[src/rtl/button_pkg.sv]
// Shared types and helpers for the push-button conditioning blocks.
package button_pkg;

    typedef enum logic [2:0] {
        IDLE,
        PRESS_WAIT,
        PRESSED,
        REPEAT,
        RELEASE_WAIT
    } btn_state_t;

    // Converts a duration in microseconds into a count of clock periods (ns).
    function automatic int unsigned us_to_cycles(input int unsigned us, input int unsigned clk_per);
        longint unsigned ns;
        ns = 64'(us) * 64'd1000;
        return 32'(ns / 64'(clk_per));
    endfunction

    function automatic int unsigned max3(input int unsigned a, input int unsigned b,
                                         input int unsigned c);
        int unsigned m;
        m = (a > b) ? a : b;
        return (m > c) ? m : c;
    endfunction

endpackage

[src/rtl/sync_2ff.sv]
// Generic two-flop synchroniser for asynchronous single-bit or multi-bit level inputs.
module sync_2ff #(
    parameter int unsigned WIDTH = 1
) (
    input  logic             clk,
    input  logic             rst_i,
    input  logic [WIDTH-1:0] d_i,
    output logic [WIDTH-1:0] q_o
);

    logic [WIDTH-1:0] meta_q;
    logic [WIDTH-1:0] sync_q;

    always_ff @(posedge clk) begin
        if (rst_i) begin
            meta_q <= '0;
            sync_q <= '0;
        end else begin
            meta_q <= d_i;
            sync_q <= meta_q;
        end
    end

    assign q_o = sync_q;

endmodule

[src/rtl/button_conditioner.sv]
// Synchronises, debounces and edge-detects one push-button; emits press, release
// and auto-repeat strobes plus the debounced level.
module button_conditioner
    import button_pkg::*;
#(
    parameter int unsigned CLK_PER     = 10,
    parameter int unsigned DEBOUNCE_US = 5000,
    parameter int unsigned HOLD_US     = 500000,
    parameter int unsigned REPEAT_US   = 100000,
    parameter bit          REPEAT_EN   = 1'b1
) (
    input  logic clk,
    input  logic CPU_RESET,
    input  logic button_in,
    output logic button_level,
    output logic press_pulse,
    output logic release_pulse,
    output logic repeat_pulse
);

    localparam int unsigned DB_CYCLES   = us_to_cycles(DEBOUNCE_US, CLK_PER);
    localparam int unsigned HOLD_CYCLES = us_to_cycles(HOLD_US, CLK_PER);
    localparam int unsigned RPT_CYCLES  = us_to_cycles(REPEAT_US, CLK_PER);
    localparam int unsigned MAX_CYCLES  = max3(DB_CYCLES, HOLD_CYCLES, RPT_CYCLES);
    localparam int unsigned CNT_W       = (MAX_CYCLES > 1) ? $clog2(MAX_CYCLES) : 1;

    localparam logic [CNT_W-1:0] DB_LAST   = CNT_W'(DB_CYCLES - 1);
    localparam logic [CNT_W-1:0] HOLD_LAST = CNT_W'(HOLD_CYCLES - 1);
    localparam logic [CNT_W-1:0] RPT_LAST  = CNT_W'(RPT_CYCLES - 1);

    logic             btn_sync;
    btn_state_t       state_q, state_d;
    logic [CNT_W-1:0] cnt_q, cnt_d;
    logic             level_q, level_d;
    logic             press_q, press_d;
    logic             release_q, release_d;
    logic             repeat_q, repeat_d;

    sync_2ff #(
        .WIDTH(1)
    ) u_sync (
        .clk  (clk),
        .rst_i(CPU_RESET),
        .d_i  (button_in),
        .q_o  (btn_sync)
    );

    always_ff @(posedge clk) begin
        if (CPU_RESET) begin
            state_q   <= IDLE;
            cnt_q     <= '0;
            level_q   <= 1'b0;
            press_q   <= 1'b0;
            release_q <= 1'b0;
            repeat_q  <= 1'b0;
        end else begin
            state_q   <= state_d;
            cnt_q     <= cnt_d;
            level_q   <= level_d;
            press_q   <= press_d;
            release_q <= release_d;
            repeat_q  <= repeat_d;
        end
    end

    // A change of the synchronised level always takes priority over a terminal count.
    always_comb begin
        state_d   = state_q;
        cnt_d     = cnt_q + CNT_W'(1);
        press_d   = 1'b0;
        release_d = 1'b0;
        repeat_d  = 1'b0;
        unique case (state_q)
            IDLE: begin
                cnt_d = '0;
                if (btn_sync) begin
                    state_d = PRESS_WAIT;
                end
            end
            PRESS_WAIT: begin
                if (!btn_sync) begin
                    state_d = IDLE;
                    cnt_d   = '0;
                end else if (cnt_q == DB_LAST) begin
                    state_d = PRESSED;
                    cnt_d   = '0;
                    press_d = 1'b1;
                end
            end
            PRESSED: begin
                if (!btn_sync) begin
                    state_d = RELEASE_WAIT;
                    cnt_d   = '0;
                end else if (REPEAT_EN && (cnt_q == HOLD_LAST)) begin
                    state_d  = REPEAT;
                    cnt_d    = '0;
                    repeat_d = 1'b1;
                end else if (!REPEAT_EN) begin
                    // No exit on hold time, so park the counter instead of letting it wrap.
                    cnt_d = cnt_q;
                end
            end
            REPEAT: begin
                if (!btn_sync) begin
                    state_d = RELEASE_WAIT;
                    cnt_d   = '0;
                end else if (cnt_q == RPT_LAST) begin
                    cnt_d    = '0;
                    repeat_d = 1'b1;
                end
            end
            RELEASE_WAIT: begin
                if (btn_sync) begin
                    state_d = PRESSED;
                    cnt_d   = '0;
                end else if (cnt_q == DB_LAST) begin
                    state_d   = IDLE;
                    cnt_d     = '0;
                    release_d = 1'b1;
                end
            end
            default: begin
                state_d = IDLE;
                cnt_d   = '0;
            end
        endcase
        level_d = (state_d == PRESSED) || (state_d == REPEAT) || (state_d == RELEASE_WAIT);
    end

    assign button_level  = level_q;
    assign press_pulse   = press_q;
    assign release_pulse = release_q;
    assign repeat_pulse  = repeat_q;

endmodule

[config.mk]
export PLATFORM = asap7
export DESIGN_NAME = button_conditioner
export DESIGN_NICKNAME = d
export VERILOG_FILES = /design/src/rtl/button_pkg.sv /design/src/rtl/sync_2ff.sv /design/src/rtl/button_conditioner.sv
export SDC_FILE = /design/constraint.sdc
export NUM_CORES = 1
export LEC_CHECK = 0
export ABC_AREA = 1
export BUFFER_PORTS_ARGS = -buffer_cell BUFx2_ASAP7_75t_R
export CELL_PAD_IN_SITES_DETAIL_PLACEMENT = 0
export CELL_PAD_IN_SITES_GLOBAL_PLACEMENT = 2
export CORE_MARGIN = 1.2
export CORE_UTILIZATION = 46
export CORNER = TC
export CTS_BUF_LIST = BUFx4_ASAP7_75t_R
export DETAILED_ROUTE_END_ITERATION = 6
export GPL_TIMING_DRIVEN = 0
export PLACE_DENSITY = 0.87
export SYNTH_ARGS = -nofsm -noshare
export SYNTH_HDL_FRONTEND = slang
export SYNTH_SLANG_ARGS = --single-unit
export TNS_END_PERCENT = 5
[constraint.sdc]
# times in ps, capacitances in fF
create_clock -name clk -period 720 [get_ports clk]
set_clock_uncertainty 20 [all_clocks]
set_input_delay 144 -clock clk [delete_from_list [all_inputs] [get_ports clk]]
set_output_delay 144 -clock clk [all_outputs]
set_load 3 [all_outputs]
==> impl_metrics.csv, run 1 <==
group,metric,value,unit
status,status,"completed",
clocking,path_clk_slew,22,ps
route,dr.pass1.iters,2,
worst_setup_path,reg2regPathDepth,10,
synth,syn_avg_cell_area,0.127,sq um
worst_setup_path,reg2reg_from,"cnt_q[24]",
worst_setup_path,cp.required,746,ps
synth,synth_cell_types,24,
route,drc,0,
worst_hold_path,min_path_type,"reg2reg",
sta,tightest_slew,125,ps
route,vias,1964,
route,wirelength,498,um
worst_setup_path,crit_chain,"INVx1 > NOR2x1 > NAND2x1 > NOR2x1 > NAND2x1 > OAI21x1 > NAND2x1 > OAI21x1 > BUFx12f > NOR2x2",
sta,setup_viol,0,
sta,fmax,2950,MHz
floorplan,fp.dieH,11.1,um
sta,finalCritPeriodShare,47.1,%
worst_setup_path,crit_path_frequent_cell,"NAND2x1",
synth,yosys.area.top_type,"DFFHQNx1",
floorplan,ios,7,
synth,syn_inst,272,
route,postRouteAntennaNets,0,
worst_setup_path,arrival,365,ps
clocking,clock_path_buffers,2,
sta,setup_tns,0,ps
sta,hold_slack,29.1,ps
sta,layout_min_cycle_time,339,ps
route,m4WireLength,17,um
clocking,clk_latency,55,ps
clocking,cts-root-buf,"BUFx4",
power_and_ir_drop,leakage,32.8,nW
sta,setup_slack,381,ps
worst_setup_path,critPathMaxStageDelay,72,ps
route,dr.first_iter.drc_count,57,
worst_setup_path,cp_top_family,"simple AND/OR/NAND/NOR gates",
worst_setup_path,path_max_fanout,10,
route,top_layer,"M5",
power_and_ir_drop,power.total,0.0944,mW
grt,grt.total_usage,5.33,%
worst_setup_path,path_buf_inv,2,
clocking,post_cts.repair.setup_buffers,0,
clocking,cts_buffers,5,
worst_hold_path,min_path_cells,1,
layout,antenna_cells,0,
clocking,cts_tree,"built",
place,port-buffer-count,6,
grt,grt_max_degree,11,
layout,final_nets,288,
synth,yosysWarnings,1,
worst_setup_path,rr_endpoint,"cnt_q[22]",
grt,grt_pass1_vias,1867,
floorplan,fp.dieW,11.1,um
layout,area_growth,8.60,%
route,detail_route.wl_per_cell,1.43,um
worst_setup_path,critPathKind,"reg2reg",
place,gp_congestion,0.517,
worst_hold_path,hp-start,"u_sync.meta_q",
synth,ys_top_cells_by_area,"DFFHQNx1 29%, NOR2x1 12%, NOR2x2 11%",
flow_run,maxCapViolCount,0,
sta,finalMaxSlewViolations,0,
synth,synth.net_count,275,
place,dp_hpwl,400,um
power_and_ir_drop,powerDensity,2510,nW/um^2
power_and_ir_drop,ir_drop,0.000630,V
floorplan,initial_core_util,48.1,%
clocking,clock_sinks,35,
clocking,cts_resized,0,
synth,syn-cell-area,34.6,sq um
worst_hold_path,holdPathEnd,"u_sync.q_o",
route,wl_m2,229,um
floorplan,dieArea,123,sq um
worst_setup_path,slowest_stage,"DFFHQNx1",
worst_setup_path,startpoint_type,"flip-flop",
worst_setup_path,cp-end-kind,"flip-flop",
sta,maxSlewHeadroom,60.9,%
layout,fill_cells,415,
floorplan,rows,31,
layout,final_cell_mix,"48 x NOR2x1, 39 x NAND2x1, 35 x DFFHQNx1, 31 x INVx1, 26 x NOR2x2",
floorplan,design.core.area,71.9,sq um
route,wl_m3,240,um
synth,synth_top_cell_area_share,29.5,%
route,vias_per_cell,5.64,
grt,overflow,0,
sta,hold_viol,0,
place,place_ws,351,ps
synth,synth-seq-cells,35,
clocking,cts_hold_buf,0,
synth,ys_seq_area_share,29.5,%
clocking,cts.htree.levels,2,
worst_setup_path,reg2reg_slack,381,ps
layout,layout-drive-gt1-share,30.8,%
grt,grt_first_pass_wirelength,836,um
layout,mostFrequentLayoutCell,"NOR2x1",
sta,rsz0062_at_grt,"false",
## logic make-up (layout without fill, tap and decap cells)
family          Yosys count  count (layout)  share of synthesized area, %
xor+xnor                 18              18                          8.34
simple gates            155             155                          47.1
flops                    35              35                          29.5
compound gates           25              25                          8.13
buf+inv                  39              53                          6.95
## report_power, final
group | total [mW] | switching (mW) | leakage [nW] | internal, mW
clock network | 0.0356 | 0.0199 | 0.819 | 0.0157
logic | 0.00124 | 0.000717 | 24.3 | 0.000502
registers | 0.0575 | 0.000188 | 7.67 | 0.0573
## synthesized netlist by cell type, drive strengths merged
library cell / count
AND2: 13
BUF: 4
OR2: 1
OA21: 3
DFFHQN: 35
XNOR2: 6
AND4: 1
OR3: 4
AOI21: 7
NAND2: 41
INV: 35
OAI21: 11
OA211: 2
NOR2: 74
XOR2: 12
NAND3: 7
AND3: 8
NOR3: 6
AO21: 2
## cell type report
cell class              count  area, sq um  share of cell area (%)
clock buffers               6        0.612                    1.63
repair buffers              6        0.437                    1.16
flip-flops and latches     35         10.2                    27.2
clock inverters             2        0.117                   0.310
multi-input cells         198         22.0                    58.5
plain buffers               4        0.816                    2.17
inverters                  35         1.59                    4.23
well taps                  62         1.81                    4.81
## metrics by stage
| step | instance area, sq um | utilization, % | cells |
|---|---|---|---|
| final | 37.6 | 52.3 | 348 |
| after global routing | 37.6 | 52.3 | 348 |
| after CTS | 37.6 | 52.3 | 348 |
| after detailed placement | 36.8 | 51.3 | 340 |
| after global placement | 36.8 | 51.3 | 340 |
| after floorplan | 34.6 | - | 272 |
## registers in the layout, indices dropped and copies added (netlist names)
| name | count |
|---|---|
| cnt_q | 26 |
| state_q | 3 |
| button_level | 1 |
| press_pulse | 1 |
| release_pulse | 1 |
| repeat_pulse | 1 |
| u_sync.meta_q | 1 |
| u_sync.q_o | 1 |
## worst max-delay path by stage
stage	from	end	slack, ps	cells after the start
4_1_cts	cnt_q[24]	cnt_q[5]	382	10
6_report	cnt_q[24]	cnt_q[22]	381	10
3_5_place_dp	CPU_RESET	cnt_q[22]	351	6
2_1_floorplan	CPU_RESET	cnt_q[0]	407	5
3_3_place_gp	CPU_RESET	cnt_q[21]	350	6
5_1_grt	cnt_q[16]	cnt_q[23]	368	9
## per-layer routing
metal | vias up | GRT usage [%]
M1 | 856 | -
M2 | 1064 | 12.5
M3 | 33 | 10.5
M4 | 11 | 1.50
M5 | 0 | 1.46
M6 | 0 | 0
M7 | - | 0
(Power assumes the default switching activity.)
==> run 2: changes to the inputs <==
--- a/config.mk
+++ b/config.mk
@@ -10,12 +10,12 @@
 export CELL_PAD_IN_SITES_DETAIL_PLACEMENT = 0
 export CELL_PAD_IN_SITES_GLOBAL_PLACEMENT = 2
 export CORE_MARGIN = 1.2
-export CORE_UTILIZATION = 46
+export CORE_UTILIZATION = 39
 export CORNER = TC
 export CTS_BUF_LIST = BUFx4_ASAP7_75t_R
 export DETAILED_ROUTE_END_ITERATION = 6
 export GPL_TIMING_DRIVEN = 0
-export PLACE_DENSITY = 0.87
+export PLACE_DENSITY = 0.79
 export SYNTH_ARGS = -nofsm -noshare
 export SYNTH_HDL_FRONTEND = slang
 export SYNTH_SLANG_ARGS = --single-unit
==> constraint.sdc (replaced) <==
# times in ps, capacitances in fF
create_clock -name clk -period 310 [get_ports clk]
set_clock_uncertainty 20 [all_clocks]
set_input_delay 62 -clock clk [delete_from_list [all_inputs] [get_ports clk]]
set_output_delay 62 -clock clk [all_outputs]
set_load 3 [all_outputs]
==> run 2 against run 1 <==
Effect of this change:
- fmax increased by 11%
- clock-buffer cell count fell by 1
- largest power group unchanged
- power is 130% higher
- clock power is 120% higher
- sequential power is 130% higher
==> impl_metrics.csv, run 2 (synthesis gave the netlist of run 1 again) <==
group,metric,value,unit
clocking,clock_sinks,35,
place,port-buffer-count,6,
floorplan,initial_core_util,40.3,%
place,gp_congestion,0.543,
power_and_ir_drop,leakage,41.3,nW
route,dr.first_iter.drc_count,27,
layout,top_register,"cnt_q",
sta,hold_viol,0,
grt,grt.total_usage,5.15,%
route,wl_m2,257,um
sta,layout_min_cycle_time,305,ps
layout,mostFrequentLayoutCell,"NOR2x1",
floorplan,fp.dieH,11.8,um
route,m4WireLength,19,um
grt,grt_max_degree,12,
worst_setup_path,crit_start,"cnt_q[19]",
sta,hold_slack,2.31,ps
route,drc,0,
route,vias_per_cell,5.40,
clocking,clk_latency,57,ps
power_and_ir_drop,powerDensity,5190,nW/um^2
clocking,clock_path_buffers,2,
layout,layout-drive-gt1-share,44.3,%
place,dp_hpwl,407,um
worst_setup_path,cp.required,335,ps
floorplan,design.core.area,85.8,sq um
worst_setup_path,reg2reg_from,"cnt_q[19]",
clocking,cts_buffers,5,
layout,multiInputGateArea,22.6,sq um
worst_setup_path,cp-end-kind,"flip-flop",
clocking,cts_hold_buf,0,
worst_setup_path,arrival,330,ps
route,wirelength,564,um
clocking,cts-root-buf,"BUFx4",
route,vias,2112,
flow_run,maxCapViolCount,0,
grt,grt_first_pass_wirelength,918,um
layout,seqCellArea,10.3,sq um
floorplan,ios,7,
grt,grt_pass1_vias,2017,
grt,overflow,0,
clocking,path_clk_slew,22,ps
layout,antenna_cells,0,
worst_hold_path,hp-start,"CPU_RESET",
clocking,cts_tree,"built",
layout,area_growth,20.4,%
route,dr.pass1.iters,4,
sta,tightest_slew,65.1,ps
worst_setup_path,path_max_fanout,10,
sta,maxSlewHeadroom,79.7,%
layout,fill_cells,491,
worst_hold_path,min_path_type,"in2reg",
floorplan,fp.dieW,11.8,um
sta,fmax,3280,MHz
worst_setup_path,startpoint_type,"flip-flop",
route,wl_m3,277,um
sta,setup_viol,0,
layout,final_nets,325,
sta,finalMaxSlewViolations,0,
layout,final_area,41.7,sq um
floorplan,rows,34,
layout,largest_reg_flops,26,
power_and_ir_drop,ir_drop,0.00180,V
layout,top_regs,"cnt_q (26), state_q (3)",
sta,finalCritPeriodShare,98.2,%
floorplan,dieArea,140,sq um
route,detail_route.wl_per_cell,1.44,um
place,place_area,37.0,sq um
layout,final_cell_mix,"46 x NOR2x1, 36 x BUFx3, 35 x NAND2x1, 30 x INVx1, 28 x NOR2x2",
worst_setup_path,critPathKind,"reg2reg",
clocking,cts.htree.levels,2,
route,postRouteAntennaNets,0,
status,status,"completed",
sta,rsz0062_at_grt,"true",
-- run 2: changes by cell type in the layout (fill, tap and decap cells not counted), sizes merged --
cell / previous run / this run
BUF: 16 / 52
INV: 37 / 38
-- run 2: final timing paths --
| check | endpoint | slack (ps) | cells past startpoint |
|---|---|---|---|
| hold / removal | state_q[0] | 2 | 2 |
| setup reg to reg | cnt_q[7] | 5 | 9 |
| setup / recovery | cnt_q[7] | 5 | 9 |
| hold reg to reg | u_sync.q_o | 29 | 1 |
-- run 2: where the power goes --
group / switching, mW / total [mW] / internal, mW
Clock: 0.0480 / 0.0797 / 0.0317
Combinational: 0.00170 / 0.00303 / 0.00129
Sequential: 0.000432 / 0.134 / 0.133
-- run 2: metal layers --
layer | global-route usage (%) | part of all wire, %
M6 | 0 | 0
M2 | 12.2 | 46
M4 | 1.30 | 3.4
M3 | 10.4 | 49
M5 | 1.05 | 1.8
M7 | 0 | 0
-- run 2: critical path, stage by stage (launching register included) --
cell,delay (ps)
DFFHQNx1,70
AND2x2,31
NAND2x1,16
NOR2x1,16
NAND2x1,20
OAI21x1,15
NAND2x1,17
OAI21x1,27
BUFx12,44
NOR2x2,12
-- run 2: repair_timing --
item	CTS	global route
gates resized for setup	5	16
setup buffers	16	20
gates cloned	0	1
pin swaps	2	16
setup endpoints to repair	21	26
-- run 2: cell type report --
class | count | share of cell area, %
Clock buffer | 5 | 1.22
Inverter | 35 | 3.85
Clock inverter | 3 | 0.420
Multi-Input combinational cell | 198 | 54.3
Timing Repair Buffer | 43 | 8.89
Sequential cell | 35 | 24.8
Buffer | 4 | 1.82
Tap cell | 68 | 4.76
-- run 2: metrics by stage --
step,power [mW],setup WS [ps],utilization (%),TNS (ps),instances
global placement,0.142,-31.8,43.2,-612,346
global route,0.222,-7.37,48.6,-72.6,391
finish,0.216,5.50,48.6,0,391
floorplan,0.141,2.91,-,0,272
CTS,0.218,0.540,46.0,0,370
detailed placement,0.142,-34.3,43.2,-654,346
==> run 3: changes to the inputs <==
--- a/config.mk
+++ b/config.mk
@@ -14,7 +14,6 @@
 export CORNER = TC
 export CTS_BUF_LIST = BUFx4_ASAP7_75t_R
 export DETAILED_ROUTE_END_ITERATION = 6
-export GPL_TIMING_DRIVEN = 0
 export PLACE_DENSITY = 0.79
 export SYNTH_ARGS = -nofsm -noshare
 export SYNTH_HDL_FRONTEND = slang
==> run 3 against run 2 <==
Effect of this change:
- die area stayed put
- sequential cell count stayed put
- clock power is 1% lower
- hold slack better by 0.86 ps
- critical path depth is 1 higher
- first-iteration DRC count is 15% lower
- utilization is 3.6 points lower
- fmax is 2.4% higher
- register-to-register slack better by 7 ps
- critical endpoint is now cnt_q[22]
==> impl_metrics.csv, run 3 (synthesis gave the netlist of run 1 again) <==
group,metric,value,unit
worst_setup_path,arrival,320,ps
layout,top_regs,"cnt_q (26), state_q (3)",
grt,grt_max_degree,14,
layout,layoutNonFillerInstCount,369,
clocking,cts_hold_buf,0,
clocking,clock_sinks,35,
place,dp_hpwl,429,um
floorplan,initial_core_util,40.3,%
sta,fmax,3360,MHz
power_and_ir_drop,ir_drop,0.00142,V
sta,hold_slack,3.17,ps
grt,grt_pass1_vias,2013,
clocking,path_clk_slew,24,ps
layout,final_area,38.6,sq um
worst_hold_path,min_path_type,"in2reg",
clocking,post_cts.repair.setup_buffers,0,
flow_run,maxCapViolCount,0,
floorplan,fp.dieW,11.8,um
route,drc,0,
grt,grt.total_usage,4.98,%
layout,area_growth,11.6,%
grt,gr-usage-m4,1.33,%
sta,finalMaxSlewViolations,0,
worst_setup_path,startpoint_type,"flip-flop",
sta,hold_viol,0,
place,dp.cells,361,
layout,mostFrequentLayoutCell,"NOR2x1",
worst_setup_path,cp-end-kind,"flip-flop",
sta,layout_min_cycle_time,297,ps
status,status,"completed",
sta,maxSlewHeadroom,76.2,%
route,dr.first_iter.drc_count,23,
floorplan,fp.dieH,11.8,um
worst_setup_path,critPathKind,"reg2reg",
floorplan,rows,34,
place,place_ws,8.40,ps
clocking,cts_resized,0,
layout,antenna_cells,0,
layout,final_cell_mix,"48 x NOR2x1, 39 x NAND2x1, 35 x DFFHQNx1, 31 x INVx1, 26 x NOR2x2",
clocking,cts_buffers,5,
route,detail_route.wl_per_cell,1.42,um
layout,layout-drive-gt1-share,34.2,%
floorplan,design.core.area,85.8,sq um
sta,finalCritPeriodShare,95.9,%
floorplan,ios,7,
place,port-buffer-count,6,
power_and_ir_drop,powerDensity,5580,nW/um^2
layout,final_nets,303,
grt,grt_util_m3,10.4,%
grt,overflow,0,
layout,top_register,"cnt_q",
route,postRouteAntennaNets,0,
sta,rsz0062_at_grt,"false",
grt,grt_first_pass_wirelength,890,um
clocking,clock_path_buffers,2,
clocking,clk_latency,56,ps
sta,setup_viol,0,
grt,use_m2,11.3,%
power_and_ir_drop,power.total,0.215,mW
floorplan,dieArea,140,sq um
worst_setup_path,path_max_fanout,6,
grt,grt.busiest_layer,"M2",
route,vias,1987,
place,place_area,37.9,sq um
route,dr.pass1.iters,3,
clocking,cts_tree,"built",
clocking,cts.htree.levels,2,
route,vias_per_cell,5.38,
clocking,cts-root-buf,"BUFx4",
place,gp_congestion,0.537,
sta,setup_tns,0,ps
power_and_ir_drop,leakage,34.3,nW
sta,setup_slack,12.7,ps
sta,tightest_slew,76.2,ps
route,wirelength,525,um
worst_setup_path,cp.required,333,ps
layout,fin_util,45.0,%
layout,largest_reg_flops,26,
worst_setup_path,reg2reg_slack,13,ps
==> run 3: changes by cell type in the layout (fill, tap and decap cells not counted), sizes merged <==
cell | before | now
BUF | 52 | 30
==> run 3: worst paths after layout <==
check	start	endpoint	cells past startpoint
worst max-delay path	cnt_q[7]	cnt_q[22]	10
worst min-delay path	CPU_RESET	state_q[0]	2
worst max register to register	cnt_q[7]	cnt_q[22]	10
worst min register to register	u_sync.meta_q	u_sync.q_o	1
==> run 3: worst max-delay path, stage by stage, from the launching register on <==
cell,delay [ps]
DFFHQNx1,78
INVx2,20
NOR2x1,14
NAND2x1,15
NOR2x1,18
NAND2x1,21
OAI21x1,14
NAND2x1,16
OAI21x1,17
BUFx3,36
NOR2x2,13
==> run 3: final cells by class <==
type,instances,area (sq um)
clock buffer,5,0.510
clock inverter,3,0.175
fill,463,47.2
inverter,35,1.59
multi-input combinational,198,22.0
sequential,35,10.2
tap,68,1.98
timing repair buffer,25,2.16
==> run 3: metal layers <==
layer | up-vias | routed length [um]
M4 | 11 | 18
M6 | 0 | 0
M7 | - | 0
M1 | 886 | -
M5 | 0 | 9
M2 | 1046 | 239
M3 | 44 | 257
==> run 3: report_power, final <==
part | switching (mW) | internal, mW
sequential | 0.000286 | 0.133
combinational | 0.00190 | 0.00134
clock | 0.0469 | 0.0317
